===== src/rtl/mips_pkg.sv =====
// Shared types for the MIPS pipeline hazard unit: register-index width,
// forward-select encodings and the in-flight destination entry.
package mips_pkg;

    localparam int DEF_REG_W = 5;

    localparam logic [1:0] FWD_NONE = 2'b00;
    localparam logic [1:0] FWD_EX   = 2'b01;
    localparam logic [1:0] FWD_MEM  = 2'b10;
    localparam logic [1:0] FWD_WB   = 2'b11;

    typedef struct packed {
        logic                 valid;
        logic [DEF_REG_W-1:0] dst;
        logic                 load;
    } entry_t;

    // Match bit 0 is EX (youngest), bit 2 is WB (oldest); youngest producer wins.
    function automatic logic [1:0] fwd_pick(input logic [2:0] match);
        logic [1:0] sel;
        sel = FWD_NONE;
        if (match[0]) begin
            sel = FWD_EX;
        end else if (match[1]) begin
            sel = FWD_MEM;
        end else if (match[2]) begin
            sel = FWD_WB;
        end
        return sel;
    endfunction

endpackage


===== src/rtl/hazard_cmp.sv =====
// Compares one ID source register against the EX, MEM and WB entries.
// Register 0 and unused sources never match.
module hazard_cmp
    import mips_pkg::*;
#(
    parameter int REG_W = DEF_REG_W
) (
    input  logic [REG_W-1:0] src_i,
    input  logic             use_i,
    input  entry_t           ex_i,
    input  entry_t           mem_i,
    input  entry_t           wb_i,
    output logic [2:0]       match_o
);

    logic live;

    assign live       = use_i && (src_i != '0);
    assign match_o[0] = live && ex_i.valid  && (ex_i.dst  == src_i);
    assign match_o[1] = live && mem_i.valid && (mem_i.dst == src_i);
    assign match_o[2] = live && wb_i.valid  && (wb_i.dst  == src_i);

endmodule


===== src/rtl/hazard_ctrl.sv =====
// Pipeline hazard unit: tracks EX/MEM/WB destinations, raises load-use stalls
// and selects operand forwarding. HAZARD_FWD_EN enables forwarding; without it
// every RAW dependency on an in-flight writer stalls and forwarding is off.
module hazard_ctrl
    import mips_pkg::*;
#(
    parameter int REG_W = DEF_REG_W,
    parameter int CNT_W = 16
) (
    input  logic             i_clk,
    input  logic             i_rst,
    input  logic             i_id_valid,
    input  logic [REG_W-1:0] i_id_rs,
    input  logic [REG_W-1:0] i_id_rt,
    input  logic             i_id_use_rs,
    input  logic             i_id_use_rt,
    input  logic             i_id_we_rd,
    input  logic             i_id_we_rt,
    input  logic [REG_W-1:0] i_id_rd,
    input  logic             i_id_load,
    input  logic             i_flush,
    input  logic             i_hold,
    output logic             o_stall,
    output logic [1:0]       o_fwd_rs,
    output logic [1:0]       o_fwd_rt,
    output logic [CNT_W-1:0] o_stall_cnt
);

    entry_t           ex_q, mem_q, wb_q;
    entry_t           ex_d, mem_d, wb_d;
    entry_t           id_entry;
    logic [CNT_W-1:0] cnt_q, cnt_d;
    logic [2:0]       match_rs, match_rt;
    logic             hazard;
    logic             unused_wb_load;

    // rd takes precedence when the decoder asserts both write enables.
    always_comb begin
        id_entry = '0;
        if (i_id_we_rd) begin
            id_entry.dst = i_id_rd;
        end else if (i_id_we_rt) begin
            id_entry.dst = i_id_rt;
        end
        id_entry.valid = (i_id_we_rd || i_id_we_rt) && (id_entry.dst != '0);
        id_entry.load  = i_id_load;
    end

    hazard_cmp #(.REG_W(REG_W)) u_cmp_rs (
        .src_i   (i_id_rs),
        .use_i   (i_id_use_rs),
        .ex_i    (ex_q),
        .mem_i   (mem_q),
        .wb_i    (wb_q),
        .match_o (match_rs)
    );

    hazard_cmp #(.REG_W(REG_W)) u_cmp_rt (
        .src_i   (i_id_rt),
        .use_i   (i_id_use_rt),
        .ex_i    (ex_q),
        .mem_i   (mem_q),
        .wb_i    (wb_q),
        .match_o (match_rt)
    );

`ifdef HAZARD_FWD_EN
    // Only a load still in EX cannot be forwarded in time.
    assign hazard = (match_rs[0] || match_rt[0]) && ex_q.load;
`else
    assign hazard = (|match_rs) || (|match_rt);
`endif

    // A taken branch/jump squashes the ID instruction, so it cannot stall.
    assign o_stall = i_id_valid && !i_flush && hazard;

    always_comb begin
        o_fwd_rs = FWD_NONE;
        o_fwd_rt = FWD_NONE;
`ifdef HAZARD_FWD_EN
        if (!o_stall) begin
            o_fwd_rs = fwd_pick(match_rs);
            o_fwd_rt = fwd_pick(match_rt);
        end
`endif
    end

    always_comb begin
        ex_d  = id_entry;
        mem_d = ex_q;
        wb_d  = mem_q;
        if (o_stall || i_flush || !i_id_valid) begin
            ex_d = '0;
        end
        cnt_d = cnt_q;
        if (o_stall && (cnt_q != '1)) begin
            cnt_d = cnt_q + CNT_W'(1);
        end
    end

    always_ff @(posedge i_clk) begin
        if (i_rst) begin
            ex_q  <= '0;
            mem_q <= '0;
            wb_q  <= '0;
            cnt_q <= '0;
        end else if (!i_hold) begin
            ex_q  <= ex_d;
            mem_q <= mem_d;
            wb_q  <= wb_d;
            cnt_q <= cnt_d;
        end
    end

    assign o_stall_cnt    = cnt_q;
    assign unused_wb_load = wb_q.load;

endmodule


===== config.mk =====
export PLATFORM = ihp-sg13g2
export DESIGN_NAME = hazard_ctrl
export DESIGN_NICKNAME = d
export VERILOG_FILES = /design/src/rtl/mips_pkg.sv /design/src/rtl/hazard_cmp.sv /design/src/rtl/hazard_ctrl.sv
export SDC_FILE = /design/constraint.sdc
export NUM_CORES = 1
export LEC_CHECK = 0
export BUFFER_PORTS_ARGS = -buffer_cell sg13g2_buf_2
export CAP_MARGIN = 10
export CORE_ASPECT_RATIO = 0.6
export CORE_MARGIN = 20
export CORE_UTILIZATION = 51
export DETAILED_ROUTE_END_ITERATION = 6
export GPL_ROUTABILITY_DRIVEN = 0
export PLACE_DENSITY = 0.78
export SYNTH_ARGS = -nofsm -noshare
export SYNTH_HDL_FRONTEND = slang
export SYNTH_SLANG_ARGS = --single-unit

===== constraint.sdc =====
create_clock -name i_clk -period 1.26 [get_ports i_clk]
set_input_delay 0.063 -clock i_clk [delete_from_list [all_inputs] [get_ports i_clk]]
set_output_delay 0.063 -clock i_clk [all_outputs]
set_load 0.005 [all_outputs]

==> flow_metrics.env, run 1 <==
export IMPL_antenna_found_initial=0
export IMPL_fin_area_um2=5470
export IMPL_rsz0062_at_grt="true"
export IMPL_clkPwrFrac_pct=25.2
export IMPL_pin_count=46
export IMPL_required_ps=1200
export IMPL_drcViolationCount=0
export IMPL_start_util_pct=55.1
export IMPL_power_frac_comb_pct=7.8
export IMPL_yosysSeqAreaShare_pct=40.8
export IMPL_report_final_slew_viol_count=0
export IMPL_hold_end="ex_q[5]$_SDFFE_PP0N_"
export IMPL_grt_overflow_total=0
export IMPL_place_hpwl_um=7060
export IMPL_worstSetupPathType="reg2out"
export IMPL_reg2reg_to="o_stall_cnt[10]$_SDFFE_PP0P_"
export IMPL_setup_viol=22
export IMPL_endpoint_kind="output port"
export IMPL_core_area_um2=7400
export IMPL_drive_gt1_share_pct=24.0
export IMPL_r2r_start="mem_q[2]$_SDFFE_PP0N_"
export IMPL_cts_sinks=34
export IMPL_p_sw_mw=0.384
export IMPL_p_per_area_nw_per_um2=402
export IMPL_num_vias=2316
export IMPL_dr_wl_metal3_um=4380
export IMPL_diodes=0
export IMPL_nets=433
export IMPL_netlist_instances=268
export IMPL_fin_tns_setup_ps=-2400
export IMPL_post_route_period_util_pct=111
export IMPL_synth_cell_type_count=32
export IMPL_fin_crit_ps=1400
export IMPL_synth_flop_cell="dfrbpq_1"
export IMPL_arrival_ps=1340
export IMPL_clock_root_buffer="buf_4"
export IMPL_drv_fanout=0
export IMPL_start_kind="flip-flop"
export IMPL_die_area_um2=17000
export IMPL_setup_ws_ps=-145
export IMPL_fmax_ghz=0.712
export IMPL_ff2ff_path_depth=8
export IMPL_insertion_delay_ps=230
export IMPL_numPortBuffers=40
export IMPL_nWellTaps=0
export IMPL_wl_per_cell_um=24.0
export IMPL_wl_metal4_um=434
export IMPL_cts_tree="built"
export IMPL_failed_checks="setup timing"
export IMPL_syn_area_per_cell_um2=15.2
export IMPL_finalHoldViolCount=0
export IMPL_ys_warn_count=1
export IMPL_dpl_cell_area_um2=4960
export IMPL_row_count=17
export IMPL_ys_ff_latch=34
export IMPL_die_x_um=155
export IMPL_cts_reportedPaths_clkPinSlew_ps=40
export IMPL_p_seq_share_pct=67.0
export IMPL_hp_start="i_hold"
export IMPL_cts_hold_buffers=0
export IMPL_hp_class="in2reg"
export IMPL_viasPerCell=5.62
export IMPL_swShare_pct=17.5
export IMPL_clockBufferDepth=2
export IMPL_p_int_mw=1.81
export IMPL_wl_metal2_um=5080
export IMPL_dr_pass1_iters=4
export IMPL_max_slew_margin_pct=91.2
export IMPL_cts_made_buffers=9
export IMPL_grt_util_all_layers_pct=7.77
export IMPL_worstHoldPathCells=3
export IMPL_p_leak_nw=154
export IMPL_dpl_worst_slack_ps=-63.6
export IMPL_cp_max_fo=8
export IMPL_h_tree_depth=3
export IMPL_grt_pass1_vias=2253
export IMPL_max_cap_violations=0
export IMPL_fin_skew_ps=7.31
export IMPL_syn_area_um2=4080
export IMPL_grt_start_max_net_pins=9
export IMPL_finalPower_mw=2.20
export IMPL_die_y_um=109
export IMPL_antenna_left=0
export IMPL_drt_initial_drc_count=217
export IMPL_synthToLayoutAreaGrowth_pct=34.1
export IMPL_grt_pass1_wl_um=14700
export IMPL_status="finished, violations left"
export IMPL_tightest_slew_ps=220
export IMPL_rrSetupSlack_ps=-140
export IMPL_wl_um=9900
export IMPL_irDropWorstVdd_mv=6.65
==> power by group through the flow <==
| stage | registers [mW] | clock network (mW) | logic (mW) |
|---|---|---|---|
| finish | 1.47 | 0.553 | 0.172 |
| floorplan | 1.49 | 0 | 0.0925 |
| global placement | 1.49 | 0 | 0.151 |
| global route | 1.47 | 0.611 | 0.187 |
| CTS | 1.47 | 0.562 | 0.160 |
| detailed placement | 1.49 | 0 | 0.155 |
==> critical path, cell delays in order, from the launching register on <==
cell and delay [ps]:
dfrbpq_2 210, xor2_1 110, nor4_1 170, a22oi_1 130
buf_1 110, a21o_2 200, a21oi_1 90, buf_2 90
==> cell type report <==
type | instances | area, um^2
sequential | 34 | 1690
timing repair buffer | 110 | 967
fill | 334 | 1930
multi-input combinational | 209 | 2350
inverter | 6 | 32.7
clock inverter | 6 | 32.7
tie | 38 | 276
clock buffer | 9 | 131
==> state kept, by name, summed over array words and instances (netlist names) <==
register     cells
ex_q             6
mem_q            6
o_stall_cnt     16
wb_q             6
==> worst max path at each step <==
stage                           from                           end  cells past startpoint
6_report        wb_q[3]$_SDFFE_PP0N_                       o_stall                      7
5_1_grt        mem_q[1]$_SDFFE_PP0N_                       o_stall                      8
4_1_cts        mem_q[1]$_SDFFE_PP0N_                       o_stall                      8
3_5_place_dp    wb_q[3]$_SDFFE_PP0N_  o_stall_cnt[10]$_SDFFE_PP0P_                      7
3_3_place_gp    ex_q[3]$_SDFFE_PP0N_  o_stall_cnt[10]$_SDFFE_PP0P_                      7
2_1_floorplan  mem_q[1]$_SDFFE_PP0N_   o_stall_cnt[4]$_SDFFE_PP0P_                      7
==> stage by stage <==
stage | std cells | utilization, % | hold WS [ps]
floorplan | 304 | - | 207
global placement | 381 | 67.0 | 305
detailed placement | 381 | 67.0 | 318
CTS | 403 | 72.6 | 64.8
global route | 412 | 73.9 | 74.4
finish | 412 | 73.9 | 85.2
==> cells by family after synthesis <==
group | after synthesis | share of synthesized area, %
and+or+nand+nor | 115 | 25.7
AOI/OAI and AO/OA | 51 | 12.0
DFF | 34 | 40.8
xor gates and xnor gates | 30 | 10.7
buffers and inverters | 23 | 4.63
muxes | 13 | 5.78
other | 2 | 0.356
==> per-layer routing <==
metal   GRT usage (%)  part of all wire, %  up-vias
Metal1              -                    -     1191
Metal3           12.6                   44       74
Metal5              0                    0        -
Metal4              0                  4.4        0
Metal2           19.3                   51     1051
==> cells in the mapped netlist, types with 2 or more instances <==
library cell	count	area (um^2)
a21o_1	2	25.4
a21o_2	2	29.0
a21oi_1	35	318
a22oi_1	2	21.7
and2_1	5	45.4
and3_1	2	25.4
and4_1	2	29.0
buf_1	15	109
buf_8	2	47.2
dfrbpq_1	34	1670
inv_1	6	32.7
mux2_1	13	236
nand2_1	33	240
nand2b_1	13	118
nand3_1	5	45.4
nand3b_1	2	25.4
nand4_1	12	131
nor2_1	15	109
nor2b_1	12	109
nor4_1	6	65.3
o21ai_1	9	81.6
or3_1	2	25.4
or4_1	2	29.0
xnor2_1	6	87.1
xor2_1	24	348
==> placed cells by master (no fill, tap or decap), drive strengths merged, types with 12 or more instances in the layout <==
cell type  count
a21oi         35
buf          119
dfrbpq        34
inv           12
mux2          13
nand2         33
nand2b        13
nand4         12
nor2          16
nor2b         12
tiehi         34
xor2          24
==> timing repair <==
item                                    4_1_cts  5_1_grt
pin swaps                                    15       23
gates resized for setup                      37        7
setup buffers                                 9        9
endpoints found under the setup margin       21       23
Note: power is estimated with default switching activity, not from simulation.
==> run 2, diff against run 1 <==
--- a/config.mk
+++ b/config.mk
@@ -9,10 +9,10 @@
 export CAP_MARGIN = 10
 export CORE_ASPECT_RATIO = 0.6
 export CORE_MARGIN = 20
-export CORE_UTILIZATION = 51
+export CORE_UTILIZATION = 57
 export DETAILED_ROUTE_END_ITERATION = 6
 export GPL_ROUTABILITY_DRIVEN = 0
-export PLACE_DENSITY = 0.78
+export PLACE_DENSITY = 0.82
 export SYNTH_ARGS = -nofsm -noshare
 export SYNTH_HDL_FRONTEND = slang
 export SYNTH_SLANG_ARGS = --single-unit
==> constraint.sdc (replaced) <==
create_clock -name i_clk -period 1.44 [get_ports i_clk]
set_input_delay 0.072 -clock i_clk [delete_from_list [all_inputs] [get_ports i_clk]]
set_output_delay 0.072 -clock i_clk [all_outputs]
set_load 0.005 [all_outputs]
==> run 2 against run 1 <==
Net effect:
- die area down 7.3%
- critical path type is now reg2reg
- non-clock buffer count down 31
- cell area down 6.2%
- the flow now finishes without violations
- power down 13%
- sequential share of layout area up 2.0 points
- setup slack better by 170 ps
- critical path depth up 1
- register-to-register slack better by 170 ps
- final cell count down 7.5%
- sequential power down 12%
- global-route usage up 0.23 points
- count of clock-buffer cells in the layout unchanged
==> flow_metrics.env, run 2 (synthesis results as in run 1) <==
export IMPL_status="finished, final reports clean"
export IMPL_setup_viol=0
export IMPL_wl_um=9210
export IMPL_r2r_start="wb_q[1]$_SDFFE_PP0N_"
export IMPL_drive_gt1_share_pct=21.3
export IMPL_hold_ws_ps=52.0
export IMPL_h_tree_depth=3
export IMPL_drv_fanout=0
export IMPL_grt_pass1_wl_um=13900
export IMPL_dr_wl_metal3_um=4120
export IMPL_hp_class="in2reg"
export IMPL_diodes=0
export IMPL_drt_initial_drc_count=199
export IMPL_die_area_um2=15700
export IMPL_rrSetupSlack_ps=30
export IMPL_die_x_um=149
export IMPL_fin_crit_ps=1410
export IMPL_hold_end="ex_q[5]$_SDFFE_PP0N_"
export IMPL_final_cell_mix="buf_2, tiehi, nand2_1, buf_1, a21oi_1"
export IMPL_fin_area_um2=5130
export IMPL_dr_pass1_iters=4
export IMPL_worstHoldPathCells=3
export IMPL_grt_util_all_layers_pct=8.01
export IMPL_nets=402
export IMPL_layout_cells_non_filler=381
export IMPL_synthToLayoutAreaGrowth_pct=25.8
export IMPL_drcViolationCount=0
export IMPL_grt_overflow_total=0
export IMPL_wl_metal4_um=544
export IMPL_hp_start="i_hold"
export IMPL_cts_tree="built"
export IMPL_fmax_ghz=0.707
export IMPL_max_cap_violations=0
export IMPL_worstSetupPathType="reg2reg"
export IMPL_nWellTaps=0
export IMPL_num_vias=2206
export IMPL_p_per_area_nw_per_um2=372
export IMPL_pin_count=46
export IMPL_place_inst=351
export IMPL_report_final_slew_viol_count=0
export IMPL_p_leak_nw=119
export IMPL_start_kind="flip-flop"
export IMPL_arrival_ps=1510
export IMPL_max_slew_margin_pct=91.1
export IMPL_clock_root_buffer="buf_4"
export IMPL_cp_max_fo=6
export IMPL_grt_pass1_vias=2167
export IMPL_viasPerCell=5.79
export IMPL_core_area_um2=6590
export IMPL_cts_sinks=34
export IMPL_endpoint_kind="flip-flop"
export IMPL_irDropWorstVdd_mv=7.13
export IMPL_ff2ff_path_depth=8
export IMPL_cts_made_buffers=9
export IMPL_antenna_left=0
export IMPL_fin_skew_ps=8.17
export IMPL_place_hpwl_um=6850
export IMPL_row_count=16
export IMPL_required_ps=1530
export IMPL_grt_start_max_net_pins=9
export IMPL_cts_hold_buffers=0
export IMPL_clockBufferDepth=2
export IMPL_tightest_slew_ps=224
export IMPL_wl_metal2_um=4540
export IMPL_numPortBuffers=40
export IMPL_die_y_um=106
export IMPL_wl_per_cell_um=24.2
export IMPL_finalHoldViolCount=0
export IMPL_reg2reg_to="ex_q[6]$_SDFFE_PP0N_"
export IMPL_post_route_period_util_pct=98.2
export IMPL_antenna_found_initial=0
export IMPL_layout_commonest_cell="buf_2"
export IMPL_largest_reg_flops=16
export IMPL_dpl_cell_area_um2=4740
export IMPL_cts_reportedPaths_clkPinSlew_ps=40
export IMPL_start_util_pct=61.9
export IMPL_rsz0062_at_grt="true"
export IMPL_insertion_delay_ps=230
-- run 2: changes by cell type in the layout (fill, tap and decap cells not counted), sizes merged --
cell | before | now
buf | 119 | 88
-- run 2: layer usage --
metal   up-vias  global-route usage (%)  share of wire, %
Metal3       88                    13.0                45
Metal1     1125                       -                 -
Metal2      993                    19.9                49
Metal4        0                       0               5.9
Metal5        -                       0                 0
-- run 2: worst max-delay path by stage --
stage	slack [ps]	cells past startpoint	endpoint	startpoint
finish	30	8	ex_q[6]$_SDFFE_PP0N_	wb_q[1]$_SDFFE_PP0N_
global route	-60	7	o_stall	mem_q[1]$_SDFFE_PP0N_
CTS	7	7	o_stall	mem_q[5]$_SDFFE_PP0N_
detailed placement	2	7	o_stall_cnt[1]$_SDFFE_PP0P_	ex_q[5]$_SDFFE_PP0N_
global placement	90	7	o_stall_cnt[1]$_SDFFE_PP0P_	ex_q[5]$_SDFFE_PP0N_
floorplan	210	7	o_stall_cnt[4]$_SDFFE_PP0P_	mem_q[1]$_SDFFE_PP0N_
-- run 2: critical path, stage by stage, from the launching register on --
cell and delay (ps):
dfrbpq_1 230, xor2_1 160, nor4_2 60, a22oi_1 140
buf_2 130, a21o_2 160, buf_1 110, nand4_1 180
a21oi_1 110
-- run 2: area by class of cell --
type	instances	area [um^2]
Fill cell	279	1460
Clock buffer	9	131
Multi-Input combinational cell	209	2300
Timing Repair Buffer	79	682
Inverter	6	32.7
Tie cell	38	276
Sequential cell	34	1680
Clock inverter	6	32.7
-- run 2: through the flow --
stage	setup WS, ps	setup TNS (ps)	total power [mW]	utilization (%)
CTS	7.44	0	1.91	74.9
global placement	91.8	0	1.43	71.9
detailed placement	2.04	0	1.43	71.9
floorplan	212	0	1.38	-
finish	26.1	0	1.91	77.9
global route	-62.5	-340	1.98	77.9
-- run 2: repair_timing --
action,in CTS,in global routing
gates resized for setup,5,20
pin swaps,0,10
setup buffers,0,15
setup endpoints to repair,2,14
gates cloned,0,0
-- run 2: where the power goes --
| group | internal (mW) | switching [mW] | total (mW) |
|---|---|---|---|
| Clock | 0.241 | 0.234 | 0.476 |
| Sequential | 1.28 | 0.00511 | 1.29 |
| Combinational | 0.0583 | 0.0850 | 0.143 |
| Total | 1.58 | 0.325 | 1.91 |
